$ cat src/rtl/ir_burst_emitter.sv
// -----------------------------------------------------------------------------
// ir_burst_emitter
//
// Transmit side of the rover IR obstacle-sensing link. Drives two IR LEDs with
// bursts of a square-wave carrier separated by silent gaps. Bursts alternate
// between emitter 0 and emitter 1 so the receive path can tell which side
// produced a detection. A burst is never cut short by enable; only reset
// aborts one.
//
// Ports:
//   clock          in   system clock, rising edge
//   reset_n        in   asynchronous active-low reset
//   enable         in   level; high requests continuous burst/gap operation
//   IR_leds        out  [1:0] LED drive, bit i = emitter i, at most one high
//   burst_active   out  high on every cycle of a burst
//   active_emitter out  emitter owning the current or most recent burst
//   burst_done     out  one-cycle pulse on the first gap cycle
//   burst_count    out  [7:0] completed bursts, wraps 255 -> 0
//
// Carrier half-period HALF = CLK_FREQ_HZ / (2*CARRIER_HZ) clocks (>= 1).
// A burst lasts BURST_CYCLES*2*HALF clocks, a gap GAP_CYCLES*2*HALF clocks.
// -----------------------------------------------------------------------------
module ir_burst_emitter #(
  parameter int CLK_FREQ_HZ  = 100_000_000,
  parameter int CARRIER_HZ   = 38_000,
  parameter int BURST_CYCLES = 20,
  parameter int GAP_CYCLES   = 40
) (
  input  logic       clock,
  input  logic       reset_n,
  input  logic       enable,
  output logic [1:0] IR_leds,
  output logic       burst_active,
  output logic       active_emitter,
  output logic       burst_done,
  output logic [7:0] burst_count
);

  localparam int HALF    = CLK_FREQ_HZ / (2 * CARRIER_HZ);
  localparam int HALF_W  = (HALF > 1) ? $clog2(HALF) : 1;
  localparam int MAX_PER = (BURST_CYCLES > GAP_CYCLES) ? BURST_CYCLES : GAP_CYCLES;
  localparam int PER_W   = (MAX_PER > 1) ? $clog2(MAX_PER) : 1;

  localparam logic [HALF_W-1:0] HALF_LAST  = HALF_W'(HALF - 1);
  localparam logic [PER_W-1:0]  BURST_LAST = PER_W'(BURST_CYCLES - 1);
  localparam logic [PER_W-1:0]  GAP_LAST   = PER_W'(GAP_CYCLES - 1);

  typedef enum logic [1:0] {
    IDLE  = 2'd0,
    BURST = 2'd1,
    GAP   = 2'd2
  } state_e;

  // Control state
  state_e              state_q, state_d;
  logic [HALF_W-1:0]   half_cnt_q, half_cnt_d;
  logic                phase_q, phase_d;       // 0 = carrier high half
  logic [PER_W-1:0]    period_cnt_q, period_cnt_d;
  logic                emitter_q, emitter_d;

  // Registered outputs
  logic [1:0]          leds_q, leds_d;
  logic                active_q, active_d;
  logic                done_q, done_d;
  logic [7:0]          count_q, count_d;

  // Timing decodes on the current cycle
  logic half_wrap;
  logic period_wrap;
  logic burst_end;
  logic gap_end;

  assign half_wrap   = (half_cnt_q == HALF_LAST);
  assign period_wrap = half_wrap && phase_q;
  assign burst_end   = period_wrap && (period_cnt_q == BURST_LAST);
  assign gap_end     = period_wrap && (period_cnt_q == GAP_LAST);

  // ---------------------------------------------------------------------------
  // State register
  // ---------------------------------------------------------------------------
  // NOTE: flops use non-blocking assignments so every register samples the
  // pre-edge values of the others, independent of statement order.
  always_ff @(posedge clock or negedge reset_n) begin
    if (!reset_n) begin
      state_q      <= IDLE;
      half_cnt_q   <= '0;
      phase_q      <= 1'b0;
      period_cnt_q <= '0;
      emitter_q    <= 1'b0;
      leds_q       <= 2'b00;
      active_q     <= 1'b0;
      done_q       <= 1'b0;
      count_q      <= 8'd0;
    end else begin
      state_q      <= state_d;
      half_cnt_q   <= half_cnt_d;
      phase_q      <= phase_d;
      period_cnt_q <= period_cnt_d;
      emitter_q    <= emitter_d;
      leds_q       <= leds_d;
      active_q     <= active_d;
      done_q       <= done_d;
      count_q      <= count_d;
    end
  end

  // ---------------------------------------------------------------------------
  // Next-state logic
  // ---------------------------------------------------------------------------
  always_comb begin
    // NOTE: every variable gets a default before the case so no path leaves
    // it unassigned, which would otherwise infer a latch.
    state_d      = state_q;
    half_cnt_d   = half_cnt_q;
    phase_d      = phase_q;
    period_cnt_d = period_cnt_q;
    emitter_d    = emitter_q;

    // Carrier timebase advance; overridden below when a state ends.
    if (state_q != IDLE) begin
      if (half_wrap) begin
        half_cnt_d = '0;
        phase_d    = ~phase_q;
        if (phase_q) begin
          period_cnt_d = period_cnt_q + PER_W'(1);
        end
      end else begin
        half_cnt_d = half_cnt_q + HALF_W'(1);
      end
    end

    case (state_q)
      IDLE: begin
        if (enable) begin
          state_d   = BURST;
          emitter_d = 1'b0;   // first burst out of IDLE is always emitter 0
        end
      end

      BURST: begin
        if (burst_end) begin
          state_d      = GAP;
          half_cnt_d   = '0;
          phase_d      = 1'b0;
          period_cnt_d = '0;
        end
      end

      GAP: begin
        if (gap_end) begin
          half_cnt_d   = '0;
          phase_d      = 1'b0;
          period_cnt_d = '0;
          if (enable) begin
            state_d   = BURST;
            emitter_d = ~emitter_q;
          end else begin
            state_d = IDLE;
          end
        end
      end

      default: begin
        state_d      = IDLE;
        half_cnt_d   = '0;
        phase_d      = 1'b0;
        period_cnt_d = '0;
      end
    endcase
  end

  // ---------------------------------------------------------------------------
  // Output logic: computed from the next state so the outputs are registered
  // alongside it and line up with the state they describe.
  // ---------------------------------------------------------------------------
  always_comb begin
    leds_d   = 2'b00;
    active_d = (state_d == BURST);
    done_d   = (state_q == BURST) && (state_d == GAP);
    count_d  = count_q;

    if ((state_d == BURST) && !phase_d) begin
      leds_d = emitter_d ? 2'b10 : 2'b01;
    end

    if (done_d) begin
      count_d = count_q + 8'd1;   // intentional 255 -> 0 wrap
    end
  end

  assign IR_leds        = leds_q;
  assign burst_active   = active_q;
  assign active_emitter = emitter_q;
  assign burst_done     = done_q;
  assign burst_count    = count_q;

endmodule

$ cat config.mk
export PLATFORM = asap7
export DESIGN_NAME = ir_burst_emitter
export DESIGN_NICKNAME = d
export VERILOG_FILES = /design/src/rtl/ir_burst_emitter.sv
export SDC_FILE = /design/constraint.sdc
export NUM_CORES = 1
export LEC_CHECK = 0
export BUFFER_PORTS_ARGS = -buffer_cell BUFx2_ASAP7_75t_R
export CAP_MARGIN = 0
export CORE_MARGIN = 1.5
export CORE_UTILIZATION = 64
export CORNER = BC
export DETAILED_ROUTE_END_ITERATION = 16
export HOLD_SLACK_MARGIN = 8.0
export PLACE_DENSITY = 0.93
export SETUP_SLACK_MARGIN = 40.0
export SYNTH_ARGS = -nofsm -noshare
export SYNTH_HDL_FRONTEND = slang
export SYNTH_SLANG_ARGS = --single-unit
$ cat constraint.sdc
# times in ps, capacitances in fF
create_clock -name clock -period 455 [get_ports clock]
set_input_delay 91 -clock clock [delete_from_list [all_inputs] [get_ports clock]]
set_output_delay 91 -clock clock [all_outputs]
set_load 1 [all_outputs]
==> results of run 1 <==
report_power, final:
part           internal, W    total, W  switching, W
Sequential       0.0000622   0.0000622             0
Combinational  0.000000310  0.00000492    0.00000460
Clock            0.0000301   0.0000637     0.0000335
layout make-up:
| cell class | count | area, µm² |
|---|---|---|
| Sequential cell | 32 | 12.1 |
| Multi-Input combinational cell | 107 | 11.4 |
| Fill cell | 176 | 7.79 |
| Inverter | 32 | 1.40 |
| Tie cell | 32 | 1.40 |
| Tap cell | 44 | 1.28 |
| Timing Repair Buffer | 15 | 1.09 |
| Clock buffer | 8 | 0.685 |
worst max-delay path, stage by stage (launching register included):
cell and delay, ps:
DFFASRHQNx1 68, AND2x4 29, OR4x2 38, OR4x2 38, OR4x2 39, OAI21x1 11, AND3x2 22
final timing paths:
path	endpoint	slack [ps]	cells past startpoint
min reg2reg	burst_count[5]$_DFFE_PN0P_	43	1
min	burst_count[5]$_DFFE_PN0P_	43	1
min in group asynchronous	period_cnt_q[3]$_DFF_PN0_	68	1
max reg2reg	half_cnt_q[10]$_DFF_PN0_	196	6
max	half_cnt_q[10]$_DFF_PN0_	196	6
max in group asynchronous	burst_count[0]$_DFFE_PN0P_	366	1
per-stage QoR:
stage          hold slack [ps]  cell area, µm²
2_1_floorplan             40.1            26.8
3_3_place_gp              41.9            28.7
3_5_place_dp              42.8            28.7
4_1_cts                   42.8            29.4
5_1_grt                   44.5            29.4
6_report                  43.2            29.4
cells by family after synthesis:
kind of cell / after synthesis / share of synthesized area, %
other: 1 / 0.172
buffers and inverters: 37 / 7.22
xor gates and xnor gates: 12 / 7.62
and+or+nand+nor: 78 / 30.0
DFF: 32 / 47.7
adders and majority gates: 1 / 0.516
AOI/OAI and AO/OA: 16 / 6.76
synth_stat cells:
cell	n	share of area [%]
NAND2x1	9	3.1
AO21x1	6	2.1
NOR3x1	1	0.63
OA21x2	2	0.80
AND3x1	16	5.5
MAJx2	1	0.52
DFFASRHQNx1	32	48
OR2x2	1	0.34
AND2x4	1	0.57
BUFx2	4	1.1
AOI21x1	1	0.46
AOI211x1	1	0.69
XNOR2x1	1	0.69
INVx1	32	5.5
OR2x4	2	0.92
AND5x1	1	0.46
OR4x1	4	1.6
OR3x4	2	1.0
OR3x1	11	3.8
BUFx6f	1	0.57
OR5x1	4	1.8
OR4x2	4	1.8
AND3x2	1	0.40
XOR2x2	2	1.3
AND4x1	9	3.6
AND2x2	7	2.4
NOR2x1	4	1.4
XNOR2x2	9	5.7
TIEHIx1	1	0.17
NAND3x1	1	0.63
OA211x2	1	0.46
OAI21x1	5	2.3
layer usage:
metal  track usage [%]  part of all wire, %  wire length, µm  vias up
M7                   0                    0                0        -
M6                   0                    0                0        0
M5                2.32                  2.7               11        0
M4                2.42                   10               43       18
M3                12.4                   51              213      100
M2                13.2                   35              147      921
M1                   -                    -                -      655
registers in the layout (all words and copies together), names as in the netlist:
register        count
half_cnt_q         11
burst_count         8
period_cnt_q        6
IR_leds             2
state_q             2
active_emitter      1
burst_done          1
phase_q             1
==> results.cfg, run 1 <==
[run_status]
status = finished clean

[clocking]
clk_pin_slew_ps = 20
cts.sinks = 32
post-cts-setup-buffers = 0
clock_latency_ps = 37
clk_path_buf_depth = 2
cts_tree = done
cts_inserted_buffers = 5
postCtsHoldBufs = 0
ctsResizeCount = 0
root_buffer = BUFx2
htreeDepth = 2

[critical_path]
critPathCaptureType = register
path_max_fanout = 11
timing.rr.start = state_q[1]$_DFF_PN0_
crit_type = reg -> reg
crit_arrival_ps = 283
cp_data_required_time_ps = 479
startpoint_type = register
crit_path_start = state_q[1]$_DFF_PN0_

[power]
finalPower_w = 0.000131
p_per_area_nw_per_um2 = 4440
vdd_drop_max_uv = 1720
p_leak_nw = 14.7

[yosys]
synth-seq-area-share_pct = 47.7
syn_avg_cell_area_um2 = 0.144
yosys_warnings = 1
synth.ff_latch_count = 32
ys_types = 32
synth_area_um2 = 25.4
synth_cells = 177

[layout]
area_growth_pct = 15.6
layout_common_cells = DFFASRHQNx1, TIEHIx1, INVx1
drive_gt1_share_pct = 24.8
finalNetCount = 228
diodes = 0
fin_util_pct = 79.1
final_cells = 270

[sta]
post-route-period-util_pct = 56.9
rsz0062_at_grt = no
timing.final.ws_setup_ps = 196
max_slew_margin_pct = 69.5
finalSetupViolCount = 0
final_hold_viol_count = 0
skew_ps = 3.07
slew_viol_final = 0
fmax_mhz = 3860
fin_crit_ps = 259
tightest_slew_ps = 97.7
final.setup.tns_ps = 0

[routing]
drc = 0
drtIter0Drc = 27
wire_per_inst_um = 1.54
via_per_inst = 6.27
ant_nets = 0
wl_um = 415
first_pass_iters = 4
vias = 1694

[grt]
gr-total-overflow = 0
grt_pass1_wl_um = 692
grt_max_degree = 33
grt_usage_pct = 6.20
grt_pass1_vias = 1514

[die]
rows = 22
die_area_um2 = 86.6
io_pins = 16
initial_utilization_pct = 68.4
core-area_um2 = 37.2
die_x_um = 9.31
die_y_um = 9.31

[place]
dp_slack_ps = 199
hpwl_um = 325
gp_congestion = 0.496
dp_cells = 262
io_buffers = 15

[hold_path]
min_from = burst_count[5]$_DFFE_PN0P_
hp-class = reg -> reg

[flow_run]
maxCapViolCount = 0
Power figures use the tool's default switching activity.
==> run 2, diff against run 1 <==
--- a/config.mk
+++ b/config.mk
@@ -8,11 +8,11 @@
 export BUFFER_PORTS_ARGS = -buffer_cell BUFx2_ASAP7_75t_R
 export CAP_MARGIN = 0
 export CORE_MARGIN = 1.5
-export CORE_UTILIZATION = 64
+export CORE_UTILIZATION = 53
 export CORNER = BC
 export DETAILED_ROUTE_END_ITERATION = 16
 export HOLD_SLACK_MARGIN = 8.0
-export PLACE_DENSITY = 0.93
+export PLACE_DENSITY = 0.84
 export SETUP_SLACK_MARGIN = 40.0
 export SYNTH_ARGS = -nofsm -noshare
 export SYNTH_HDL_FRONTEND = slang
==> constraint.sdc (replaced) <==
# times in ps, capacitances in fF
create_clock -name clock -period 220 [get_ports clock]
set_input_delay 44 -clock clock [delete_from_list [all_inputs] [get_ports clock]]
set_output_delay 44 -clock clock [all_outputs]
set_load 1 [all_outputs]
==> run 2 against run 1 <==
- sequential share of layout area fell by 4.0 points
- critical path depth rose by 1
- clock skew rose by 0.92 ps
- clock-buffer cell count did not move
- global-route usage fell by 0.14 points
- sequential power rose by 110%
- highest routed layer unchanged
==> results.cfg, run 2 (synthesized netlist as in run 1, its figures left out) <==
[layout]
largest_reg_flops = 11
top_register = half_cnt_q
finalNetCount = 259
drive_gt1_share_pct = 36.2
ff_latch_area_um2 = 12.1
fillers = 222
layout_common_cells = DFFASRHQNx1, TIEHIx1, INVx1
area_growth_pct = 28.2
final_cell_area_um2 = 32.6
multiInputGateArea_um2 = 11.7
diodes = 0

[sta]
slew_viol_final = 0
fin_crit_ps = 218
fmax_mhz = 4590
timing.final.ws_setup_ps = 2.24
tightest_slew_ps = 101
final_hold_viol_count = 0
max_slew_margin_pct = 68.4
skew_ps = 3.99
rsz0062_at_grt = yes
fin_hold_ws_ps = 20.5
finalSetupViolCount = 0
post-route-period-util_pct = 99.0

[critical_path]
rr_worst_depth = 7
path_buf_inv = 2
path_delay_family = simple AND/OR/NAND/NOR gates
cp_data_required_time_ps = 244
critPathCaptureType = register
path_max_fanout = 4
startpoint_type = register
crit_arrival_ps = 242
timing.rr.start = half_cnt_q[0]$_DFF_PN0_
r2r-end = half_cnt_q[7]$_DFF_PN0_
crit_chain = BUFx3 > OR4x2 > OR4x2 > BUFx6f > OR2x6 > XNOR2x2 > AND2x2
max_stage_delay_ps = 55
r2r_setup_slack_ps = 2
cp_slowest_cell = DFFASRHQNx1
crit_type = reg -> reg
crit_top_cell = OR4x2

[die]
die_y_um = 9.93
die_area_um2 = 98.6
die_x_um = 9.93
core-area_um2 = 46.7
io_pins = 16
initial_utilization_pct = 54.5
rows = 25

[grt]
grt_pass1_vias = 1725
grt_pass1_wl_um = 770
gr-total-overflow = 0
grt_max_degree = 33
grt_usage_pct = 6.06

[clocking]
cts_tree = done
clock_latency_ps = 38
clk_pin_slew_ps = 22
cts_inserted_buffers = 5
htreeDepth = 2
root_buffer = BUFx2
postCtsHoldBufs = 0
clk_path_buf_depth = 2
cts.sinks = 32

[routing]
first_pass_iters = 4
drtIter0Drc = 33
wl_um = 508
via_per_inst = 6.32
vias = 1941
drc = 0
wire_per_inst_um = 1.65
ant_nets = 0

[flow_run]
maxCapViolCount = 0

[hold_path]
hp-class = in -> async

[power]
vdd_drop_max_uv = 2990
finalPower_w = 0.000273
p_leak_nw = 19.8
p_per_area_nw_per_um2 = 8360

[place]
gp_congestion = 0.504
dp_slack_ps = 5.06
place_area_um2 = 29.9
io_buffers = 15
hpwl_um = 333

[run_status]
status = finished clean
## run 2: timing repair
action,4_1_cts,5_1_grt
setup buffers,11,8
hold endpoints to repair,0,0
resized for setup,3,5
pin swaps,14,18
cloned,1,0
setup endpoints to repair,27,28
## run 2: worst max path at each step
stage / startpoint / endpoint / slack [ps] / depth (start not counted)
2_1_floorplan: state_q[0]$_DFF_PN0_ / half_cnt_q[10]$_DFF_PN0_ / -2 / 7
4_1_cts: half_cnt_q[0]$_DFF_PN0_ / half_cnt_q[10]$_DFF_PN0_ / 5 / 6
3_3_place_gp: half_cnt_q[0]$_DFF_PN0_ / IR_leds[0]$_DFF_PN0_ / 6 / 6
6_report: half_cnt_q[0]$_DFF_PN0_ / half_cnt_q[7]$_DFF_PN0_ / 2 / 7
3_5_place_dp: half_cnt_q[0]$_DFF_PN0_ / IR_leds[0]$_DFF_PN0_ / 5 / 6
5_1_grt: half_cnt_q[0]$_DFF_PN0_ / half_cnt_q[7]$_DFF_PN0_ / 2 / 7
## run 2: worst register-to-register path, stage by stage, from the launching register on
cell and delay, ps:
DFFASRHQNx1 55, BUFx3 21, OR4x2 29, OR4x2 32, BUFx6f 15, OR2x6 19
XNOR2x2 20, AND2x2 14
## run 2: where the power goes
| group | total (W) | internal [W] | leakage [nW] | switching, W |
|---|---|---|---|---|
| clock network | 0.000134 | 0.0000624 | 0.457 | 0.0000715 |
| logic | 0.0000103 | 0.000000641 | 16.0 | 0.00000959 |
| registers | 0.000128 | 0.000128 | 3.35 | 0 |
| total | 0.000273 | 0.000191 | 19.8 | 0.0000811 |
## run 2: metal layers
layer | GRT usage (%) | share of wire (%) | routed length [µm]
M7 | 0 | 0 | 0
M6 | 0 | 0 | 0
M5 | 1.79 | 2.2 | 11
M4 | 2.51 | 11 | 57
M3 | 12.3 | 51 | 261
M2 | 12.9 | 35 | 178
## run 2: layout make-up
class,instances,area share [%]
clock buffer,8,2.10
inverter,32,4.43
multi-input combinational,108,35.8
sequential,32,37.2
tap,50,4.47
tie,32,4.29
timing repair buffer,45,11.8
## run 2: through the flow
step                util (%)  std cells  TNS (ps)
detailed placement      64.1        279         0
CTS                     68.2        299         0
global placement        64.1        279         0
global route            69.9        307         0
finish                  69.9        307         0
floorplan                  -        208     -2.09
